--- src/rtl/mem_store_buffer.sv ---
// In-order store buffer between the MEM stage and the data memory.
// It drains one store per cycle when no load needs the port, and it stalls loads that hit a buffered word.
module mem_store_buffer #(
    parameter int unsigned DEPTH = 4,
    parameter int unsigned PTR_W = 2
) (
    input  logic        clk,
    input  logic        reset,
    input  logic        st_valid,
    input  logic [3:0]  st_op,
    input  logic [31:0] st_addr,
    input  logic [31:0] st_data,
    input  logic [31:0] st_pc,
    output logic        st_ready,
    input  logic        ld_valid,
    input  logic [31:0] ld_addr,
    output logic        ld_conflict,
    output logic        dm_en,
    output logic [3:0]  dm_op,
    output logic [31:0] dm_add,
    output logic [31:0] dm_in,
    output logic [31:0] dm_pc,
    output logic        empty
);

    typedef logic [PTR_W-1:0] ptr_t;
    typedef logic [PTR_W:0]   cnt_t;

    localparam cnt_t CountFull = cnt_t'(DEPTH);

    logic [3:0]  op_q   [DEPTH];
    logic [31:0] addr_q [DEPTH];
    logic [31:0] data_q [DEPTH];
    logic [31:0] pc_q   [DEPTH];

    ptr_t head_q, head_d;
    ptr_t tail_q, tail_d;
    cnt_t count_q, count_d;

    logic       push;
    logic       pop;
    logic       ld_hit;
    logic       load_owns;
    logic [3:0] st_op_norm;

    // Unknown width codes are stored as a word write.
    always_comb begin
        st_op_norm = 4'd0;
        if (st_op == 4'd1 || st_op == 4'd2) begin
            st_op_norm = st_op;
        end
    end

    assign empty    = (count_q == '0);
    assign st_ready = (count_q != CountFull);
    assign push     = st_valid && st_ready;

    // An entry is live when its distance from head is below count.
    always_comb begin
        ld_hit = 1'b0;
        for (int unsigned i = 0; i < DEPTH; i++) begin
            if ({1'b0, ptr_t'(ptr_t'(i) - head_q)} < count_q &&
                addr_q[i][31:2] == ld_addr[31:2]) begin
                ld_hit = 1'b1;
            end
        end
    end

    assign ld_conflict = ld_valid && ld_hit;
    assign load_owns   = ld_valid && !ld_conflict;
    assign pop         = dm_en;

    always_comb begin
        dm_en  = !reset && !empty && !load_owns;
        dm_op  = 4'd0;
        dm_add = ld_addr;
        dm_in  = 32'd0;
        dm_pc  = 32'd0;
        if (dm_en) begin
            dm_op  = op_q[head_q];
            dm_add = addr_q[head_q];
            dm_in  = data_q[head_q];
            dm_pc  = pc_q[head_q];
        end
    end

    always_comb begin
        head_d  = head_q;
        tail_d  = tail_q;
        count_d = count_q;
        if (pop) begin
            head_d = head_q + ptr_t'(1);
        end
        if (push) begin
            tail_d = tail_q + ptr_t'(1);
        end
        unique case ({push, pop})
            2'b10:   count_d = count_q + cnt_t'(1);
            2'b01:   count_d = count_q - cnt_t'(1);
            default: count_d = count_q;
        endcase
    end

    always_ff @(posedge clk) begin
        if (reset) begin
            head_q  <= '0;
            tail_q  <= '0;
            count_q <= '0;
            for (int unsigned i = 0; i < DEPTH; i++) begin
                op_q[i]   <= '0;
                addr_q[i] <= '0;
                data_q[i] <= '0;
                pc_q[i]   <= '0;
            end
        end else begin
            head_q  <= head_d;
            tail_q  <= tail_d;
            count_q <= count_d;
            if (push) begin
                op_q[tail_q]   <= st_op_norm;
                addr_q[tail_q] <= st_addr;
                data_q[tail_q] <= st_data;
                pc_q[tail_q]   <= st_pc;
            end
        end
    end

endmodule
--- config.mk ---
export PLATFORM = asap7
export DESIGN_NAME = mem_store_buffer
export DESIGN_NICKNAME = d
export VERILOG_FILES = /design/src/rtl/mem_store_buffer.sv
export SDC_FILE = /design/constraint.sdc
export NUM_CORES = 1
export LEC_CHECK = 0
export BUFFER_PORTS_ARGS = -buffer_cell BUFx2_ASAP7_75t_R
export CAP_MARGIN = 20
export CORE_MARGIN = 1
export CORE_UTILIZATION = 45
export CORNER = BC
export DETAILED_ROUTE_END_ITERATION = 10
export GPL_TIMING_DRIVEN = 0
export PLACE_DENSITY_LB_ADDON = 0.25
export SYNTH_ARGS = -nofsm -noshare
export SYNTH_HDL_FRONTEND = slang
export SYNTH_SLANG_ARGS = --single-unit
--- constraint.sdc ---
# times in ps, capacitances in fF
create_clock -name clk -period 858 [get_ports clk]
set_input_delay 42.9 -clock clk [delete_from_list [all_inputs] [get_ports clk]]
set_output_delay 42.9 -clock clk [all_outputs]
set_load 0.5 [all_outputs]
--- asap7_excerpts/config.mk ---
# Some lines of asap7/config.mk
# The design's config.mk overrides what is set with ?=.
export DONT_USE_CELLS          = *x1p*_ASAP7* *xp*_ASAP7*
export DONT_USE_CELLS          += SDF* ICG*
export MIN_ROUTING_LAYER       ?= M2
export MIN_CLK_ROUTING_LAYER   ?= M4
export MAX_ROUTING_LAYER       ?= M7
--- asap7_excerpts/tech.lef ---
# Some lines of asap7/lef/asap7_tech_1x_201209.lef
LAYER M1
  TYPE ROUTING ;
  DIRECTION VERTICAL ;
  PITCH 0.036 ;
  WIDTH 0.018 ;
END M1
LAYER M2
  TYPE ROUTING ;
  DIRECTION HORIZONTAL ;
  WIDTH 0.018 ;
  PITCH 0.045 0.036 ;
END M2
LAYER M3
  TYPE ROUTING ;
  DIRECTION VERTICAL ;
  PITCH 0.036 ;
  WIDTH 0.018 ;
END M3
LAYER M4
  TYPE ROUTING ;
  DIRECTION HORIZONTAL ;
  PITCH 0.048 ;
  WIDTH 0.024 ;
END M4
LAYER M5
  TYPE ROUTING ;
  DIRECTION VERTICAL ;
  PITCH 0.048 ;
  WIDTH 0.024 ;
END M5
LAYER M6
  TYPE ROUTING ;
  DIRECTION HORIZONTAL ;
  PITCH 0.064 ;
  WIDTH 0.032 ;
END M6
LAYER M7
  TYPE ROUTING ;
  DIRECTION VERTICAL ;
  PITCH 0.064 ;
  WIDTH 0.032 ;
  TYPE ROUTING ;
  DIRECTION VERTICAL ;
END M7
# Some lines of asap7/lef/asap7sc7p5t_28_R_1x_220121a.lef
SITE asap7sc7p5t
  CLASS CORE ;
  SIZE 0.054 BY 0.270 ;
END asap7sc7p5t
--- asap7_excerpts/setRC.tcl ---
# Some lines of asap7/setRC.tcl
# Resistance in kohm and capacitance in fF, per um of wire. Final timing uses extracted values instead.
set_layer_rc -layer M2 -resistance 4.62311E-02 -capacitance 1.84542E-01
set_layer_rc -layer M3 -resistance 3.63251E-02 -capacitance 1.53955E-01
set_layer_rc -layer M4 -resistance 2.03083E-02 -capacitance 1.89434E-01
set_layer_rc -layer M5 -resistance 1.93005E-02 -capacitance 1.71593E-01
set_layer_rc -layer M6 -resistance 1.18619E-02 -capacitance 1.76146E-01
set_layer_rc -layer M7 -resistance 1.25311E-02 -capacitance 1.47030E-01
set_wire_rc -signal -resistance 3.23151E-02 -capacitance 1.73323E-01
set_wire_rc -clock -resistance 5.13971E-02 -capacitance 1.44549E-01
--- asap7_excerpts/cells.lib ---
/* Parts of the Liberty data used for synthesis and timing (excerpt, values as in the source). It
   holds, for a selection of cell families, the type with the most total area after synthesis of run
   1. It also covers part of the worst setup path after layout of run 1. Some of that path's arcs
   have their delay table, with only the index points near the path's slews and loads. Where several
   tables fit an arc's edges, the slowest sets its delay; tables that set no delay on this path are
   left out. All files have the units and conditions of the first. Other cells, attributes and
   tables are omitted. */
/* asap7/lib/NLDM/asap7sc7p5t_AO_RVT_FF_nldm_211120.lib.gz */
library (asap7sc7p5t_AO_RVT_FF_nldm_211120) {
  delay_model : table_lookup;
  capacitive_load_unit (1,ff);
  leakage_power_unit : "1pW";
  time_unit : "1ps";
  voltage_unit : "1V";
  nom_temperature : 0;
  nom_voltage : 0.77;
  operating_conditions (PVT_0P77V_0C) {
    process : 1;
    temperature : 0;
    voltage : 0.77;
  }
  lu_table_template (delay_template_7x7_x1) {
    variable_1 : input_net_transition;
    variable_2 : total_output_net_capacitance;
  }
  cell (AO21x1_ASAP7_75t_R) {
    area : 0.08748;
    pin (Y) {
      direction : output;
      function : "(A1 * A2) + (B)";
      timing () {
        related_pin : "B";
        timing_sense : positive_unate;
        timing_type : combinational;
        when : "(!A1 * A2)";
        cell_fall (delay_template_7x7_x1) {
          index_1 ("20, 40");
          index_2 ("0.72, 1.44");
          values ( \
            "18.1893, 20.3957", \
            "21.4145, 23.7052" \
          );
        }
      }
    }
    pin (A1) {
      direction : input;
      capacitance : 0.620008;
      rise_capacitance : 0.620008;
      fall_capacitance : 0.611597;
    }
    pin (A2) {
      direction : input;
      capacitance : 0.634173;
      rise_capacitance : 0.634173;
      fall_capacitance : 0.634001;
    }
    pin (B) {
      direction : input;
      capacitance : 0.634463;
      rise_capacitance : 0.626818;
      fall_capacitance : 0.634463;
    }
  }
}
/* asap7/lib/NLDM/asap7sc7p5t_INVBUF_RVT_FF_nldm_220122.lib.gz */
library (asap7sc7p5t_INVBUF_RVT_FF_nldm_211120) {
  lu_table_template (delay_template_7x7_x1) {
    variable_1 : input_net_transition;
    variable_2 : total_output_net_capacitance;
  }
  cell (INVx3_ASAP7_75t_R) {
    area : 0.0729;
    pin (Y) {
      direction : output;
      function : "!A";
      timing () {
        related_pin : "A";
        timing_sense : negative_unate;
        timing_type : combinational;
        cell_fall (delay_template_7x7_x1) {
          index_1 ("20, 40");
          index_2 ("1.44, 2.88");
          values ( \
            "6.05869, 8.23703", \
            "7.5174, 10.3766" \
          );
        }
      }
    }
    pin (A) {
      direction : input;
      capacitance : 1.95945;
      rise_capacitance : 1.95867;
      fall_capacitance : 1.95945;
    }
  }
}
/* asap7/lib/NLDM/asap7sc7p5t_OA_RVT_FF_nldm_211120.lib.gz */
library (asap7sc7p5t_OA_RVT_FF_nldm_211120) {
  lu_table_template (delay_template_7x7_x1) {
    variable_1 : input_net_transition;
    variable_2 : total_output_net_capacitance;
  }
  cell (OA211x2_ASAP7_75t_R) {
    area : 0.11664;
    pin (Y) {
      direction : output;
      function : "(A1 * B * C) + (A2 * B * C)";
      timing () {
        related_pin : "A2";
        timing_sense : positive_unate;
        timing_type : combinational;
        cell_fall (delay_template_7x7_x1) {
          index_1 ("10, 20");
          index_2 ("1.44, 2.88");
          values ( \
            "23.5575, 26.3436", \
            "26.6167, 29.4031" \
          );
        }
      }
    }
    pin (A1) {
      direction : input;
      capacitance : 0.541166;
      rise_capacitance : 0.536639;
      fall_capacitance : 0.541166;
    }
    pin (A2) {
      direction : input;
      capacitance : 0.570419;
      rise_capacitance : 0.570067;
      fall_capacitance : 0.570419;
    }
    pin (B) {
      direction : input;
      capacitance : 0.437017;
      rise_capacitance : 0.437017;
      fall_capacitance : 0.430291;
    }
    pin (C) {
      direction : input;
      capacitance : 0.447261;
      rise_capacitance : 0.447261;
      fall_capacitance : 0.439142;
    }
  }
  cell (OA21x2_ASAP7_75t_R) {
    area : 0.10206;
    leakage_power () {
      value : 118.393;
    }
    pin (Y) {
      direction : output;
      function : "(A1 * B) + (A2 * B)";
    }
    pin (A1) {
      direction : input;
      capacitance : 0.618357;
      rise_capacitance : 0.61012;
      fall_capacitance : 0.618357;
    }
    pin (A2) {
      direction : input;
      capacitance : 0.64849;
      rise_capacitance : 0.64849;
      fall_capacitance : 0.648421;
    }
    pin (B) {
      direction : input;
      capacitance : 0.636321;
      rise_capacitance : 0.636321;
      fall_capacitance : 0.629252;
    }
  }
}
/* asap7/lib/NLDM/asap7sc7p5t_SIMPLE_RVT_FF_nldm_211120.lib.gz */
library (asap7sc7p5t_SIMPLE_RVT_FF_nldm_250407) {
  lu_table_template (delay_template_7x7) {
    variable_1 : input_net_transition;
    variable_2 : total_output_net_capacitance;
  }
  cell (NAND2x2_ASAP7_75t_R) {
    area : 0.1458;
    pin (Y) {
      direction : output;
      function : "(!A) + (!B)";
      timing () {
        related_pin : "A";
        timing_sense : negative_unate;
        timing_type : combinational;
        cell_rise (delay_template_7x7) {
          index_1 ("10, 20, 40");
          index_2 ("2.88, 5.76, 11.52");
          values ( \
            "11.3785, 15.3199, 23.0438", \
            "14.6549, 18.7669, 26.515", \
            "19.5022, 24.8643, 33.517" \
          );
        }
      }
    }
    pin (A) {
      direction : input;
      capacitance : 2.09909;
      rise_capacitance : 2.09909;
      fall_capacitance : 2.03619;
    }
    pin (B) {
      direction : input;
      capacitance : 2.22176;
      rise_capacitance : 2.21795;
      fall_capacitance : 2.22176;
    }
  }
  cell (OR5x2_ASAP7_75t_R) {
    area : 0.13122;
    pin (Y) {
      direction : output;
      function : "(A) + (B) + (C) + (D) + (E)";
      timing () {
        related_pin : "C";
        timing_sense : positive_unate;
        timing_type : combinational;
        cell_fall (delay_template_7x7) {
          index_1 ("10, 20, 40");
          index_2 ("5.76, 11.52, 23.04");
          values ( \
            "47.2484, 56.4895, 72.0573", \
            "49.0328, 58.2535, 73.8551", \
            "52.5335, 61.7805, 77.3604" \
          );
        }
      }
    }
    pin (A) {
      direction : input;
      capacitance : 0.567263;
      rise_capacitance : 0.567263;
      fall_capacitance : 0.565762;
    }
    pin (B) {
      direction : input;
      capacitance : 0.522543;
      rise_capacitance : 0.511176;
      fall_capacitance : 0.522543;
    }
    pin (C) {
      direction : input;
      capacitance : 0.520554;
      rise_capacitance : 0.508496;
      fall_capacitance : 0.520554;
    }
    pin (D) {
      direction : input;
      capacitance : 0.52043;
      rise_capacitance : 0.507623;
      fall_capacitance : 0.52043;
    }
    pin (E) {
      direction : input;
      capacitance : 0.562403;
      rise_capacitance : 0.54886;
      fall_capacitance : 0.562403;
    }
  }
  cell (XOR2x2_ASAP7_75t_R) {
    area : 0.16038;
    cell_leakage_power : 157.72;
    leakage_power () {
      value : 157.72;
    }
    pin (Y) {
      direction : output;
      function : "(A * !B) + (!A * B)";
    }
    pin (A) {
      direction : input;
      capacitance : 0.995826;
      rise_capacitance : 0.918719;
      fall_capacitance : 0.995826;
    }
    pin (B) {
      direction : input;
      capacitance : 1.08174;
      rise_capacitance : 1.08174;
      fall_capacitance : 1.0752;
    }
  }
}
/* asap7/lib/NLDM/asap7sc7p5t_SEQ_RVT_FF_nldm_220123.lib */
library (asap7sc7p5t_SEQ_RVT_FF_nldm_220123) {
  cell (DFFHQNx1_ASAP7_75t_R) {
    area : 0.2916;
    leakage_power () {
      value : 150.698;
    }
    pin (QN) {
      direction : output;
      function : "IQN";
    }
    pin (CLK) {
      direction : input;
      capacitance : 0.52201;
      rise_capacitance : 0.517449;
      fall_capacitance : 0.52201;
    }
    pin (D) {
      direction : input;
      capacitance : 0.62135;
      rise_capacitance : 0.62135;
      fall_capacitance : 0.619256;
    }
    ff (IQN,IQNN) {
      clocked_on : "CLK";
      next_state : "!D";
    }
  }
}
* Yosys cells after proc, flatten, opt, wreduce, memory -nomap -nowiden
Memories as Yosys holds them, arrays and structs flattened. A register that Yosys moved wholly into a read port is not among the register bits. Cells that the tools add are included. Widths: inputs -> output; s select.
Storage, ports and cells: register bits 7, memory bits (writable) 400, bits of input ports 136, output and inout port bits 104, logic and storage cells 83, memories kept 4
Memories:
- addr_q | depth 4, bits a word 32, read ports 5, clocked after memory_dff 1, write ports 4, RTL line 32 | logic [31:0] addr_q [DEPTH];
- data_q | depth 4, bits a word 32, read ports 1, clocked after memory_dff 1, write ports 4, RTL line 33 | logic [31:0] data_q [DEPTH];
- pc_q | depth 4, bits a word 32, read ports 1, clocked after memory_dff 1, write ports 4, RTL line 34 | logic [31:0] pc_q [DEPTH];
- op_q | depth 4, bits a word 4, read ports 1, clocked after memory_dff 1, write ports 4, RTL line 31 | logic [3:0] op_q [DEPTH];
Cells by class: $add $sub $neg 8, $lt $le $gt $ge 4, equality and inequality tests 9, mux-type cells 35, reductions and logical operators 20
Operators with widths (number):
- $mux 32 | 6
- $eq 30x30->1 | 4
- $reduce_or 32->1 | 3
- $mux 2 | 12
- $mux 1 | 13
- $lt 2x3->1 | 4
- $mux 4 | 3
- $logic_and 1x1->1 | 9
- $pmux 3 s2 | 1
- $add 2x1->2 const B | 2
- $eq 4x1->1 const B | 1
- $eq 4x2->1 const B | 1
- $logic_not 1->1 | 4
- $reduce_or 4->1 | 1
- $sub 1x2->2 const A | 2
- $sub 2x2->2 const A | 2
- $add 3x1->3 const B | 1
- $logic_not 3->1 | 1
- $ne 3x3->1 const B | 1
- $sub 3x1->3 const B | 1
- $eq 2x1->1 const B | 1
- $eq 2x2->1 const B | 1
- $reduce_bool 2->1 | 1
- $logic_or 1x1->1 | 1

* Longest topological paths before layout
Gate-level depths: netlist of run 1.
word-level depth 14, mapped depth 12, gate-level depth less buffers 9

* Worst setup path before layout of run 1
Ideal clock, no wire load.
path kind register to output, from register count_q[1], to output port dm_add[10], arrival 271.2 ps, required time 815.1 ps, setup slack 543.9 ps, cell stages (with the launch flop) 12, buffers on the path 2, cell sequence DFFHQNx1 INVx1 AO21x1 OA211x2 OA211x2 OR5x2 NAND2x2 INVx3 BUFx6f BUFx12f OA21x2 AO21x2
On the way: longest elaborated chain between the ends 12
RTL lines:
- start, declared | RTL line 38 | cnt_t count_q, count_d;
- start signal, assigned | RTL line 118 | count_q <= count_d;
- $lt 2x3->1 | RTL line 62 | if ({1'b0, ptr_t'(ptr_t'(i) - head_q)} < count_q &&
- $logic_and 1x1->1 | RTL line 62
- $mux 1 (4 in a row) | RTL line 62
- $logic_and 1x1->1 | RTL line 69 | assign ld_conflict = ld_valid && ld_hit;
- $logic_not 1->1 | RTL line 70 | assign load_owns = ld_valid && !ld_conflict;
- $logic_and 1x1->1 | RTL line 70
- $logic_not 1->1 | RTL line 74 | dm_en = !reset && !empty && !load_owns;
- $logic_and 1x1->1 (*) | RTL line 74
- $mux 32 (*) | RTL line 79 | if (dm_en) begin
- end, declared | RTL line 20 | output logic [31:0] dm_add,
Mark *: on every way between the ends. The rest lies on a longest branch, timed or not.

* Worst setup path after layout of run 1
from register count_q[1], to output port dm_in[23]
On the way: longest elaborated chain between the ends 12
RTL lines:
- $lt 2x3->1 | RTL line 62
- $logic_and 1x1->1 | RTL line 62
- $mux 1 (4 in a row) | RTL line 62
- $logic_and 1x1->1 | RTL line 69
- $logic_not 1->1 | RTL line 70
- $logic_and 1x1->1 | RTL line 70
- $logic_not 1->1 | RTL line 74
- $logic_and 1x1->1 (*) | RTL line 74
- $mux 32 (*) | RTL line 79
- end, declared | RTL line 21 | output logic [31:0] dm_in,
Marks and branches as above.

* Cells and area after synthesis of run 1, for the excerpt's cell types
Instances and area:
- DFFHQNx1 | number 401, total area 116.932 um2
- OA21x2 | number 391, total area 39.905 um2
- OA211x2 | number 199, total area 23.211 um2
- XOR2x2 | number 120, total area 19.246 um2
- AO21x1 | number 113, total area 9.885 um2
- INVx3 | number 2, total area 0.146 um2
- NAND2x2 | number 1, total area 0.146 um2
- OR5x2 | number 1, total area 0.131 um2
- other types (24) | number 1028, total area 88.486 um2
- all cells | number 2256, total area 298.088 um2

* Slew, load and delay along the final worst setup path of run 1
Extracted parasitics: loads include the wires, and delays are computed at the effective capacitance, not at the whole load.
Start of the path: path kind register to output, clock arrival at the launching flip-flop 70.3 ps
Arcs:
- DFFHQNx1 | timing arc CLK->QN, transitions rise->rise, input wire delay 0.0 ps, slew at the input 14.8 ps, load capacitance 5.60 fF, arc delay 53.8 ps, output arrival 124.1 ps
- INVx1 | timing arc A->Y, transitions rise->fall, input wire delay 0.2 ps, slew at the input 42.0 ps, load capacitance 5.46 fF, arc delay 26.3 ps, output arrival 150.7 ps
- AO21x1 | timing arc B->Y, transitions fall->fall, input wire delay 0.8 ps, slew at the input 36.3 ps, load capacitance 0.83 fF, arc delay 21.1 ps, output arrival 172.6 ps
- OA211x2 | timing arc B->Y, transitions fall->fall, input wire delay 0.1 ps, slew at the input 8.3 ps, load capacitance 1.69 fF, arc delay 27.0 ps, output arrival 199.7 ps
- OA211x2 | timing arc A2->Y, transitions fall->fall, input wire delay 0.4 ps, slew at the input 12.0 ps, load capacitance 1.30 fF, arc delay 23.9 ps, output arrival 223.9 ps
- OR5x2 | timing arc C->Y, transitions fall->fall, input wire delay 0.1 ps, slew at the input 10.7 ps, load capacitance 7.39 fF, arc delay 48.6 ps, output arrival 272.6 ps
- NAND2x2 | timing arc A->Y, transitions fall->rise, input wire delay 2.7 ps, slew at the input 33.5 ps, load capacitance 8.61 fF, arc delay 26.4 ps, output arrival 301.7 ps
- INVx3 | timing arc A->Y, transitions rise->fall, input wire delay 1.0 ps, slew at the input 36.6 ps, load capacitance 2.63 fF, arc delay 9.5 ps, output arrival 312.2 ps
- BUFx6f | timing arc A->Y, transitions fall->fall, input wire delay 0.2 ps, slew at the input 12.1 ps, load capacitance 18.61 fF, arc delay 19.8 ps, output arrival 332.1 ps
- BUFx2 | timing arc A->Y, transitions fall->fall, input wire delay 4.3 ps, slew at the input 24.8 ps, load capacitance 9.72 fF, arc delay 28.8 ps, output arrival 365.3 ps
- OA21x2 | timing arc B->Y, transitions fall->fall, input wire delay 3.1 ps, slew at the input 31.1 ps, load capacitance 1.06 fF, arc delay 19.1 ps, output arrival 387.5 ps
- BUFx2 | timing arc A->Y, transitions fall->fall, input wire delay 0.2 ps, slew at the input 7.1 ps, load capacitance 0.64 fF, arc delay 12.8 ps, output arrival 400.5 ps
End of the path: arrival 400.6 ps, required time 815.1 ps, setup slack 414.5 ps

==> results of run 1 <==
## cell type report
cell class	count	area share
Buffer	216	0.0471
Inverter	212	0.0269
Sequential cell	401	0.337
Clock inverter	3	0.00160
Clock buffer	36	0.0289
Multi-Input combinational cell	1426	0.448
Tie cell	2	0.000252
Tap cell	238	0.0200
Timing Repair Buffer	426	0.0896
## power by group through the flow
stage               combinational (mW)  clock [mW]  sequential (mW)
finish                           0.387       0.597            0.823
global route                     0.400       0.617            0.825
CTS                              0.384       0.597            0.824
detailed placement               0.364           0            0.847
global placement                 0.362           0            0.846
floorplan                        0.283           0            0.843
## layout by cell type, fill, tap and decap left out, types with 4 or more instances in the layout
| master | n |
|---|---|
| AO32x1 | 98 |
| OR2x2 | 4 |
| BUFx4f | 5 |
| OA211x2 | 199 |
| OR4x1 | 5 |
| AND5x1 | 6 |
| BUFx16f | 20 |
| AO21x1 | 113 |
| AO21x2 | 20 |
| XNOR2x2 | 4 |
| DFFHQNx1 | 401 |
| INVx1 | 210 |
| NAND2x1 | 199 |
| BUFx12 | 5 |
| XOR2x2 | 120 |
| OAI21x1 | 199 |
| OR3x1 | 9 |
| AND3x1 | 6 |
| BUFx2 | 635 |
| AND2x2 | 9 |
| AND4x1 | 33 |
| OA21x2 | 391 |
## worst reg2reg max path: stages, from the launching register on
cell,delay [ps]
DFFHQNx1,54
INVx1,27
AO21x1,22
OA211x2,27
OA211x2,24
OR5x2,49
NAND2x2,29
INVx3,10
BUFx6f,20
XNOR2x2,27
AND2x2,15
## how the worst max path moves through the flow
| stage | end | depth (start not counted) | startpoint |
|---|---|---|---|
| after floorplan | dm_add[10] | 11 | count_q[1] |
| after global placement | dm_in[20] | 12 | ld_addr[22] |
| after detailed placement | dm_in[23] | 11 | count_q[1] |
| after CTS | dm_add[28] | 12 | count_q[1] |
| after global routing | dm_in[23] | 11 | count_q[1] |
| final | dm_in[23] | 11 | count_q[1] |
## per-layer routing
| metal | vias up | track usage | share of wire |
|---|---|---|---|
| M5 | 2 | 0.0224 | 0.026 |
| M4 | 188 | 0.0283 | 0.11 |
| M7 | - | 0 | 0 |
| M2 | 13152 | 0.302 | 0.36 |
| M3 | 1695 | 0.275 | 0.49 |
| M6 | 0 | 0 | 0.0013 |
| M1 | 8790 | - | - |
## stage by stage
stage,worst slack [ps],util
final,415,0.526
after CTS,419,0.525
after global routing,405,0.526
after floorplan,544,-
after detailed placement,497,0.489
after global placement,499,0.489
## Yosys cell counts
| library cell | n |
|---|---|
| NAND3x1 | 1 |
| AND4x1 | 33 |
| NAND2x1 | 199 |
| OR3x1 | 9 |
| AOI211x1 | 2 |
| BUFx3 | 3 |
| OR5x2 | 1 |
| BUFx2 | 209 |
| INVx3 | 2 |
| OR2x2 | 4 |
| AO21x2 | 20 |
| NOR2x1 | 2 |
| AND3x1 | 6 |
| OR5x1 | 1 |
| AO21x1 | 113 |
| OA211x2 | 199 |
| NAND2x2 | 1 |
| AND5x1 | 6 |
| BUFx6f | 2 |
| AO32x1 | 98 |
| AOI21x1 | 1 |
| OA21x2 | 391 |
| XNOR2x2 | 4 |
| BUFx12f | 2 |
| INVx1 | 210 |
| AND2x2 | 9 |
| DFFHQNx1 | 401 |
| OR4x1 | 5 |
| TIELOx1 | 1 |
| XOR2x2 | 120 |
| OAI21x1 | 199 |
| MAJx2 | 2 |
## state kept, by name, summed over array words and instances (netlist names), named ones only
register  cells
addr_q      128
count_q       3
data_q      128
head_q        2
op_q          8
pc_q        128
tail_q        2
## cells by family after synthesis
family | after synthesis | share of synthesized area
compound gates | 1023 | 0.370
xor+xnor | 124 | 0.0667
fa+ha+maj | 2 | 0.000880
buf+inv | 428 | 0.0860
flops | 401 | 0.392
other cells | 1 | 0.000147
simple gates | 277 | 0.0844
## timing repair
item / 4_1_cts / 5_1_grt
setup buffers: 0 / 0
hold buffers: 184 / 6
endpoints found under the setup margin: 0 / 0
hold endpoints to repair: 384 / 13
==> insert_results.sql, run 1 <==
INSERT INTO impl_metrics (metric_group, metric, value, unit) VALUES
('run_status', 'status', 'completed', ''),
('routing', 'detailroute.wirelength.m3', '4250', 'microns'),
('power_and_ir_drop', 'power_per_cell_area', '5210', 'mW/mm^2'),
('logic_synthesis', 'synthesis.area', '298', 'sq um'),
('power_and_ir_drop', 'p_leak', '234', 'nW'),
('clock_network', 'post_cts_resize_count', '0', ''),
('placed_design', 'dpl.hpwl', '6350', 'microns'),
('logic_synthesis', 'share_of_the_yosys_chip_area_belonging_to_registers', '0.392', ''),
('floorplanning', 'fp.dieH', '27.7', 'microns'),
('critical_path', 'criticalPathCategory', 'reg -> out', ''),
('logic_synthesis', 'top_cells_by_area_in_the_synthesized_netlist', 'DFFHQNx1 39%, OA21x2 13%, OA211x2 7.8%', ''),
('timing', 'period_minus_slack', '443', 'ps'),
('timing', 'worst_slew_margin', '0.743', ''),
('floorplanning', 'io_pins', '240', ''),
('logic_synthesis', 'cell_variety_after_synth', '32', ''),
('power_and_ir_drop', 'report.power.total', '1.81', 'mW'),
('clock_network', 'cts_max_path_buffers', '3', ''),
('min_path', 'timing.hold.worst_path_depth', '3', ''),
('logic_synthesis', 'synth_seq_cells', '401', ''),
('logic_synthesis', 'synth_top_cell_by_area', 'DFFHQNx1', ''),
('critical_path', 'timing.critical_path.from_type', 'flop', ''),
('critical_path', 'worst_path_max_delay_cell', 'DFFHQNx1', ''),
('grt', 'grt_first_pass_wirelength', '12400', 'microns'),
('placed_design', 'gp_routability_congestion', '0.600', ''),
('timing', 'period_share', '0.517', ''),
('critical_path', 'cp_num_buf_inv', '5', ''),
('routing', 'vias', '23827', ''),
('critical_path', 'worst_r2r_path_depth', '10', ''),
('timing', 'holdWs', '1.78', 'ps'),
('clock_network', 'clkLatencyLatePin', '72', 'ps'),
('min_path', 'worstHoldStart', 'st_op[2]', ''),
('grt', 'first_global_vias', '21152', ''),
('timing', 'report.final.slew_viol_count', '0', ''),
('placed_design', 'portBuffers', '236', ''),
('critical_path', 'crit_arrival', '401', 'ps'),
('clock_network', 'h-tree-depth', '1', ''),
('routing', 'via_per_inst', '8.05', ''),
('clock_network', 'clkSlewWorstSetupHoldPaths', '17', 'ps'),
('routing', 'wl_per_instance', '2.90', 'microns'),
('logic_synthesis', 'ys.warnings.count', '1', ''),
('grt', 'grt_remaining_overflow', '0', ''),
('finish', 'post-route-cell-area', '347', 'sq um'),
('clock_network', 'cts-root-buf', 'BUFx8', ''),
('critical_path', 'critical_path.max_stage_delay', '54', 'ps'),
('power_and_ir_drop', 'seq_power_share', '0.456', ''),
('routing', 'm4_length', '971', 'microns'),
('power_and_ir_drop', 'power.combinational.fraction', '0.214', ''),
('routing', 'number_of_search_and_repair_iterations_in_the_first_detailed_routing_pass', '4', ''),
('finish', 'seq_cell_area', '117', 'sq um'),
('critical_path', 'worstPathMaxFanout', '10', ''),
('timing', 'fin_setup_tns', '0', 'ps'),
('floorplanning', 'num_rows', '95', ''),
('floorplanning', 'die_extent_in_x', '27.7', 'microns'),
('critical_path', 'cp.required', '815', 'ps'),
('timing', 'setup_violations', '0', ''),
('routing', 'drt_wl_total', '8580', 'microns'),
('logic_synthesis', 'postSynthAreaPerCell', '0.132', 'sq um'),
('timing', 'rsz0062_at_grt', 'no', ''),
('placed_design', 'place_area', '322', 'sq um'),
('grt', 'pin_count_of_the_biggest_net_entering_global_routing', '26', ''),
('clock_network', 'cts-buffers-inserted', '22', ''),
('power_and_ir_drop', 'intPower', '1.33', 'mW'),
('floorplanning', 'die_area', '769', 'sq um'),
('finish', 'stdcell_count', '2960', ''),
('critical_path', 'worstSetupEndpointType', 'output pin', ''),
('routing', 'drc', '0', ''),
('timing', 'timing_worst_slew_pin_value', '82.3', 'ps'),
('critical_path', 'r2r_end', 'head_q[0]', ''),
('finish', 'area_delta_synth_final', '16.3', '%'),
('finish', 'total_number_of_nets_in_the_final_design', '2843', ''),
('grt', 'global_route.usage.total', '0.130', '');
Note: power is estimated with default switching activity, not from simulation.
==> run 2, diff against run 1 <==
- ABC_AREA: not set -> 1
- clock period: 858 -> 370 ps (I/O delays scaled with it)
==> run 2 against run 1 <==
  * Sequential power is 110% higher
  * Clock-buffer cell count is 3 lower
  * Sequential share of layout area is 2.9 points lower
  * Largest cell class unchanged
  * Largest power group unchanged
  * Highest routed layer unchanged
==> insert_results.sql, run 2 <==
INSERT INTO impl_metrics (metric_group, metric, value, unit) VALUES
('finish', 'post-route-cell-area', '379', 'sq um'),
('power_and_ir_drop', 'p_leak', '256', 'nW'),
('timing', 'number_of_failing_hold_endpoints_at_the_final_stage', '0', ''),
('critical_path', 'worstSetupEndpointType', 'output pin', ''),
('power_and_ir_drop', 'vdd_ir_drop_max', '4.64', 'mV'),
('timing', 'setup_violations', '0', ''),
('logic_synthesis', 'synth.cells.most_frequent', '437 x INVx1, 402 x AO32x1, 401 x DFFHQNx1', ''),
('clock_network', 'h-tree-depth', '1', ''),
('grt', 'first_global_vias', '24102', ''),
('finish', 'final_common_cell', 'BUFx2', ''),
('finish', 'most-common-layout-cells', '882 x BUFx2, 437 x INVx1, 402 x AO32x1', ''),
('routing', 'drt_wl_total', '9640', 'microns'),
('critical_path', 'cp.required', '352', 'ps'),
('min_path', 'hold_path.class', 'in -> reg', ''),
('floorplanning', 'fp.dieH', '28.3', 'microns'),
('finish', 'reg_top3', 'addr_q (128), data_q (128), pc_q (128)', ''),
('grt', 'use_m2', '0.312', ''),
('placed_design', 'place_area', '334', 'sq um'),
('logic_synthesis', 'ys.warnings.count', '1', ''),
('logic_synthesis', 'count_leader_synth', 'INVx1', ''),
('placed_design', 'gp_routability_congestion', '0.623', ''),
('power_and_ir_drop', 'p_sw_frac', '0.279', ''),
('run_status', 'status', 'completed', ''),
('timing', 'report.final.slew_viol_count', '0', ''),
('critical_path', 'critical_path.max_stage_delay', '39', 'ps'),
('floorplanning', 'die_extent_in_x', '28.3', 'microns'),
('critical_path', 'cp_top_family', 'buffers and inverters', ''),
('grt', 'grt_first_pass_wirelength', '13800', 'microns'),
('floorplanning', 'core_footprint', '687', 'sq um'),
('logic_synthesis', 'synth_top_cell_by_area', 'DFFHQNx1', ''),
('critical_path', 'worst_path_max_delay_cell', 'DFFHQNx1', ''),
('power_and_ir_drop', 'intPower', '2.88', 'mW'),
('grt', 'pin_count_of_the_biggest_net_entering_global_routing', '25', ''),
('floorplanning', 'io_pins', '240', ''),
('critical_path', 'worstPathMaxFanout', '10', ''),
('clock_network', 'cts_max_path_buffers', '3', ''),
('finish', 'total_number_of_nets_in_the_final_design', '3357', ''),
('timing', 'period_minus_slack', '360', 'ps'),
('logic_synthesis', 'post_synthesis_instance_total', '2495', ''),
('critical_path', 'criticalPathCategory', 'reg -> out', ''),
('timing', 'clock-skew-final', '7.45', 'ps'),
('clock_network', 'clkLatencyLatePin', '73', 'ps'),
('logic_synthesis', 'top_cells_by_area_in_the_synthesized_netlist', 'DFFHQNx1 38%, AO32x1 15%, OA21x2 12%', ''),
('clock_network', 'cts-buffers-inserted', '23', ''),
('routing', 'number_of_search_and_repair_iterations_in_the_first_detailed_routing_pass', '4', ''),
('logic_synthesis', 'share_of_the_yosys_chip_area_belonging_to_registers', '0.376', ''),
('critical_path', 'cp_num_buf_inv', '5', ''),
('logic_synthesis', 'synth.top_cell.area_share', '0.376', ''),
('routing', 'drc', '0', ''),
('logic_synthesis', 'postSynthAreaPerCell', '0.125', 'sq um'),
('timing', 'timing_worst_slew_pin_value', '75.3', 'ps'),
('grt', 'grt_remaining_overflow', '0', ''),
('floorplanning', 'initial_core_util', '0.452', ''),
('power_and_ir_drop', 'seq_power_share', '0.442', ''),
('logic_synthesis', 'synthesis.area', '311', 'sq um'),
('timing', 'rsz0062_at_grt', 'no', ''),
('logic_synthesis', 'postSynth.asyncResetShare', '0', ''),
('grt', 'm3_routing_resource_usage_after_global_routing', '0.301', ''),
('placed_design', 'preCtsSetupSlack', '77.5', 'ps'),
('logic_synthesis', 'cell_variety_after_synth', '33', ''),
('power_and_ir_drop', 'power.combinational.fraction', '0.232', ''),
('routing', 'via_per_inst', '7.79', ''),
('grt', 'm4_usage', '0.0328', ''),
('clock_network', 'tritoncts', 'done', ''),
('timing', 'period_share', '0.974', ''),
('floorplanning', 'num_rows', '97', ''),
('power_and_ir_drop', 'power.switching', '1.11', 'mW'),
('finish', 'drive_gt1_frac', '0.480', ''),
('flow_run', 'cap_viol_max_count', '0', ''),
('critical_path', 'timing.critical_path.from_type', 'flop', ''),
('routing', 'drt_iter0_markers', '575', ''),
('clock_network', 'clkSlewWorstSetupHoldPaths', '14', 'ps'),
('clock_network', 'clock_sinks', '401', ''),
('power_and_ir_drop', 'clockPowerShare', '0.326', ''),
('critical_path', 'timing.critical_path.cells', 'BUFx4f > INVx2 > AO21x1 > AOI21x1 > NOR2x1 > NAND2x1 > NOR3x1 > NOR2x1 > AOI21x1 > BUFx6f > BUFx3 > AO21x1 > BUFx2', ''),
('power_and_ir_drop', 'report.power.total', '3.99', 'mW'),
('timing', 'fin_setup_tns', '0', 'ps'),
('timing', 'worst_slew_margin', '0.765', ''),
('placed_design', 'dpl.hpwl', '6960', 'microns'),
('placed_design', 'portBuffers', '215', ''),
('routing', 'final_ant_viol_nets', '0', ''),
('grt', 'globalRoute.busiestLayer', 'M2', ''),
('clock_network', 'cts-root-buf', 'BUFx8', ''),
('logic_synthesis', 'synth_seq_cells', '401', ''),
('floorplanning', 'die_area', '800', 'sq um'),
('finish', 'area_delta_synth_final', '22.0', '%'),
('routing', 'wl_per_instance', '2.77', 'microns'),
('timing', 'finalWorstSetupSlack', '9.72', 'ps'),
('logic_synthesis', 'synthFlopType', 'DFFHQNx1', ''),
('grt', 'global_route.usage.total', '0.139', ''),
('critical_path', 'crit_arrival', '342', 'ps'),
('power_and_ir_drop', 'power_per_cell_area', '10500', 'mW/mm^2'),
('finish', 'final_util', '0.552', ''),
('finish', 'antenna-diode-count', '0', ''),
('timing', 'max_freq', '2.78', 'GHz'),
('routing', 'vias', '27095', '');
[run 2: path summary, 6_finish.rpt]
| kind | slack [ps] | depth (start not counted) | startpoint | endpoint |
|---|---|---|---|---|
| setup reg to reg | 96 | 8 | tail_q[1] | addr_q[1][25] |
| setup / recovery | 10 | 13 | count_q[2] | dm_add[24] |
| hold / removal | 2 | 5 | st_addr[23] | addr_q[3][23] |
| hold reg to reg | 43 | 2 | data_q[0][6] | data_q[0][6] |
[run 2: layer usage]
| layer | routed length (microns) | share of wire |
|---|---|---|
| M5 | 311 | 0.032 |
| M7 | 0 | 0 |
| M3 | 4840 | 0.50 |
| M2 | 3300 | 0.34 |
| M6 | 3 | 0.00031 |
| M4 | 1190 | 0.12 |
[run 2: area by class of cell]
| cell class | count | area, sq um |
|---|---|---|
| fillers | 3730 | 308 |
| multi-input cells | 1422 | 156 |
| flip-flops and latches | 401 | 117 |
| repair buffers | 700 | 51.1 |
| inverters | 439 | 19.2 |
| plain buffers | 232 | 18.9 |
| clock buffers | 33 | 8.89 |
| well taps | 243 | 7.09 |
| clock inverters | 7 | 0.889 |
| tie cells | 2 | 0.0875 |
[run 2: stage by stage]
| step | instances | hold slack (ps) |
|---|---|---|
| final | 3479 | 2.19 |
| after global routing | 3479 | 0.332 |
| after CTS | 3471 | 0.160 |
| after detailed placement | 2954 | 36.7 |
| after global placement | 2954 | 36.6 |
| after floorplan | 2496 | 20.8 |
[run 2: power by group through the flow]
| stage | Clock, mW | Combinational (mW) | Sequential (mW) |
|---|---|---|---|
| floorplan | 0 | 0.632 | 1.81 |
| global placement | 0 | 0.808 | 1.82 |
| detailed placement | 0 | 0.814 | 1.82 |
| CTS | 1.30 | 0.911 | 1.76 |
| global route | 1.35 | 0.954 | 1.76 |
| finish | 1.30 | 0.925 | 1.76 |
[run 2: cells by family (layout without fill, tap and decap cells)]
group	Yosys count	in the layout	synth area share
xor gates and xnor gates	141	141	0.0730
AOI/OAI and AO/OA	852	852	0.299
and+or+nand+nor	429	429	0.129
DFF	401	401	0.376
other	1	2	0.000141
buffers and inverters	671	1411	0.122
[run 2: timing repair]
| action | 4_1_cts | 5_1_grt |
|---|---|---|
| setup buffers | 1 | 3 |
| pin swaps | 1 | 1 |
| gates cloned | 0 | 1 |
| hold endpoints to repair | 398 | 8 |
| setup endpoints to repair | 3 | 36 |
| gates resized for setup | 0 | 5 |
| hold buffers | 476 | 4 |
[run 2: tightest hold or removal path, delay by kind of cell]
kind | cells | cell delay [ps]
compound gates | 1 | 15
buf+inv | 4 | 51
==> run 3, diff against run 2 <==
- clock period: 370 -> 310 ps (I/O delays scaled with it)
==> run 3 against run 2 <==
  * Clock power up 19%
  * Sequential power rose by 19%
  * Register-to-register slack worse by 75 ps
  * Sequential share of layout area decreased by 0.61 points
  * First-iteration DRC count up 21%
  * Largest cell class unchanged
  * Non-clock buffer count increased by 45
  * The run now ends with negative setup slack unresolved
==> insert_results.sql, run 3 (synthesis results as in run 2) <==
INSERT INTO impl_metrics (metric_group, metric, value, unit) VALUES
('finish', 'stdcell_count', '3524', ''),
('timing', 'report.final.slew_viol_count', '0', ''),
('flow_run', 'cap_viol_max_count', '0', ''),
('floorplanning', 'io_pins', '240', ''),
('critical_path', 'criticalPathCategory', 'reg -> out', ''),
('floorplanning', 'num_rows', '97', ''),
('clock_network', 'clock_sinks', '401', ''),
('placed_design', 'portBuffers', '215', ''),
('routing', 'vias', '27405', ''),
('floorplanning', 'core_footprint', '687', 'sq um'),
('timing', 'rsz0062_at_grt', 'yes', ''),
('routing', 'detailroute.wirelength.m3', '4940', 'microns'),
('timing', 'number_of_failing_hold_endpoints_at_the_final_stage', '0', ''),
('grt', 'first_global_vias', '24413', ''),
('clock_network', 'cts-root-buf', 'BUFx8', ''),
('clock_network', 'clkLatencyLatePin', '76', 'ps'),
('power_and_ir_drop', 'power_per_cell_area', '12400', 'mW/mm^2'),
('finish', 'most-common-layout-cells', '828 x BUFx2, 437 x INVx1, 402 x AO32x1', ''),
('routing', 'via_per_inst', '7.78', ''),
('finish', 'reg_top3', 'addr_q (128), data_q (128), pc_q (128)', ''),
('routing', 'wire_length_the_detailed_router_placed_on_m2', '3260', 'microns'),
('grt', 'grt_first_pass_wirelength', '14000', 'microns'),
('floorplanning', 'fp.dieH', '28.3', 'microns'),
('routing', 'wl_per_instance', '2.77', 'microns'),
('routing', 'drt_iter0_markers', '694', ''),
('finish', 'drive_gt1_frac', '0.488', ''),
('timing', 'holdWs', '2.55', 'ps'),
('timing', 'max_freq', '2.87', 'GHz'),
('routing', 'drc', '0', ''),
('timing', 'worst_slew_margin', '0.768', ''),
('routing', 'highest-signal-layer', 'M7', ''),
('grt', 'global_route.usage.total', '0.141', ''),
('timing', 'setup_violations', '99', ''),
('timing', 'period_share', '1.12', ''),
('timing', 'timing_worst_slew_pin_value', '74.1', 'ps'),
('critical_path', 'crit_arrival', '333', 'ps'),
('placed_design', 'placed_cells', '2954', ''),
('routing', 'number_of_search_and_repair_iterations_in_the_first_detailed_routing_pass', '4', ''),
('grt', 'grt_remaining_overflow', '0', ''),
('placed_design', 'dpl.hpwl', '6960', 'microns'),
('clock_network', 'cts-buffers-inserted', '23', ''),
('run_status', 'status', 'finished, violations left', ''),
('routing', 'drt_wl_total', '9780', 'microns'),
('critical_path', 'timing.critical_path.from_type', 'flop', ''),
('clock_network', 'h-tree-depth', '1', ''),
('run_status', 'violations_in_the_final_reports', 'negative setup slack', ''),
('power_and_ir_drop', 'vdd_ir_drop_max', '5.55', 'mV'),
('timing', 'clock-skew-final', '8.08', 'ps'),
('clock_network', 'clkSlewWorstSetupHoldPaths', '15', 'ps'),
('routing', 'm4_length', '1260', 'microns'),
('placed_design', 'gp_routability_congestion', '0.623', ''),
('routing', 'final_ant_viol_nets', '0', ''),
('critical_path', 'cp.required', '295', 'ps'),
('floorplanning', 'die_area', '800', 'sq um'),
('critical_path', 'worstSetupEndpointType', 'output pin', ''),
('finish', 'final_common_cell', 'BUFx2', ''),
('grt', 'pin_count_of_the_biggest_net_entering_global_routing', '25', ''),
('finish', 'area_delta_synth_final', '24.5', '%'),
('floorplanning', 'initial_core_util', '0.452', ''),
('timing', 'finalWorstSetupSlack', '-38.6', 'ps'),
('finish', 'antenna-diode-count', '0', ''),
('placed_design', 'preCtsSetupSlack', '20.5', 'ps'),
('clock_network', 'cts_max_path_buffers', '3', ''),
('timing', 'fin_setup_tns', '-3127', 'ps'),
('timing', 'period_minus_slack', '349', 'ps'),
('finish', 'total_number_of_nets_in_the_final_design', '3402', ''),
('clock_network', 'tritoncts', 'done', ''),
('min_path', 'hold_path.class', 'in -> reg', ''),
('critical_path', 'worstPathMaxFanout', '7', ''),
('power_and_ir_drop', 'p_leak', '267', 'nW'),
('floorplanning', 'die_extent_in_x', '28.3', 'microns');
[run 3: layout make-up]
cell class	instances	area [sq um]
timing repair buffer	745	56.5
fill	3703	300
tap	243	7.09
buffer	232	20.4
inverter	439	19.2
multi-input combinational	1422	157
tie	2	0.0875
sequential	401	117
clock buffer	33	8.89
clock inverter	7	0.889
[run 3: per-stage QoR]
step | utilization | power, mW | cell area, sq um
floorplan | - | 2.92 | 311
global placement | 0.486 | 3.13 | 334
detailed placement | 0.486 | 3.14 | 334
CTS | 0.559 | 4.78 | 384
global route | 0.563 | 4.91 | 387
finish | 0.563 | 4.81 | 387
[run 3: final timing paths]
check / start / end / slack [ps] / cells after the start
setup / recovery: count_q[2] / dm_add[17] / -39 / 14
hold / removal: st_addr[30] / addr_q[1][30] / 3 / 5
setup reg to reg: count_q[2] / count_q[1] / 21 / 16
hold reg to reg: pc_q[1][11] / pc_q[1][11] / 43 / 2
[run 3: timing repair]
| item | CTS | global route |
|---|---|---|
| cloned | 4 | 5 |
| setup buffers | 23 | 4 |
| endpoints found under the hold margin | 399 | 0 |
| gates resized for setup | 63 | 78 |
| pin swaps | 5 | 6 |
| endpoints found under the setup margin | 99 | 99 |
| hold buffers | 494 | 0 |
[run 3: critical path: stages (launching register included)]
cell	delay, ps
DFFHQNx1	40
BUFx6f	15
INVx2	10
AO21x1	20
AOI21x1	17
BUFx3	18
NOR3x1	10
NAND3x1	17
NAND2x1	13
OAI21x1	14
BUFx6f	20
BUFx12f	16
AND2x2	15
AO21x2	11
BUFx2	12
[run 3: layer usage]
layer,up-vias,track usage
M3,2187,0.306
M4,255,0.0345
M7,-,0
M1,10085,-
M6,2,0
M2,14872,0.313
M5,4,0.0280
[run 3: report_power, final]
group          internal (mW)  switching [mW]  leakage, nW
Sequential              2.06          0.0405         65.9
Combinational          0.590           0.566          192
Clock                  0.822           0.733         9.36
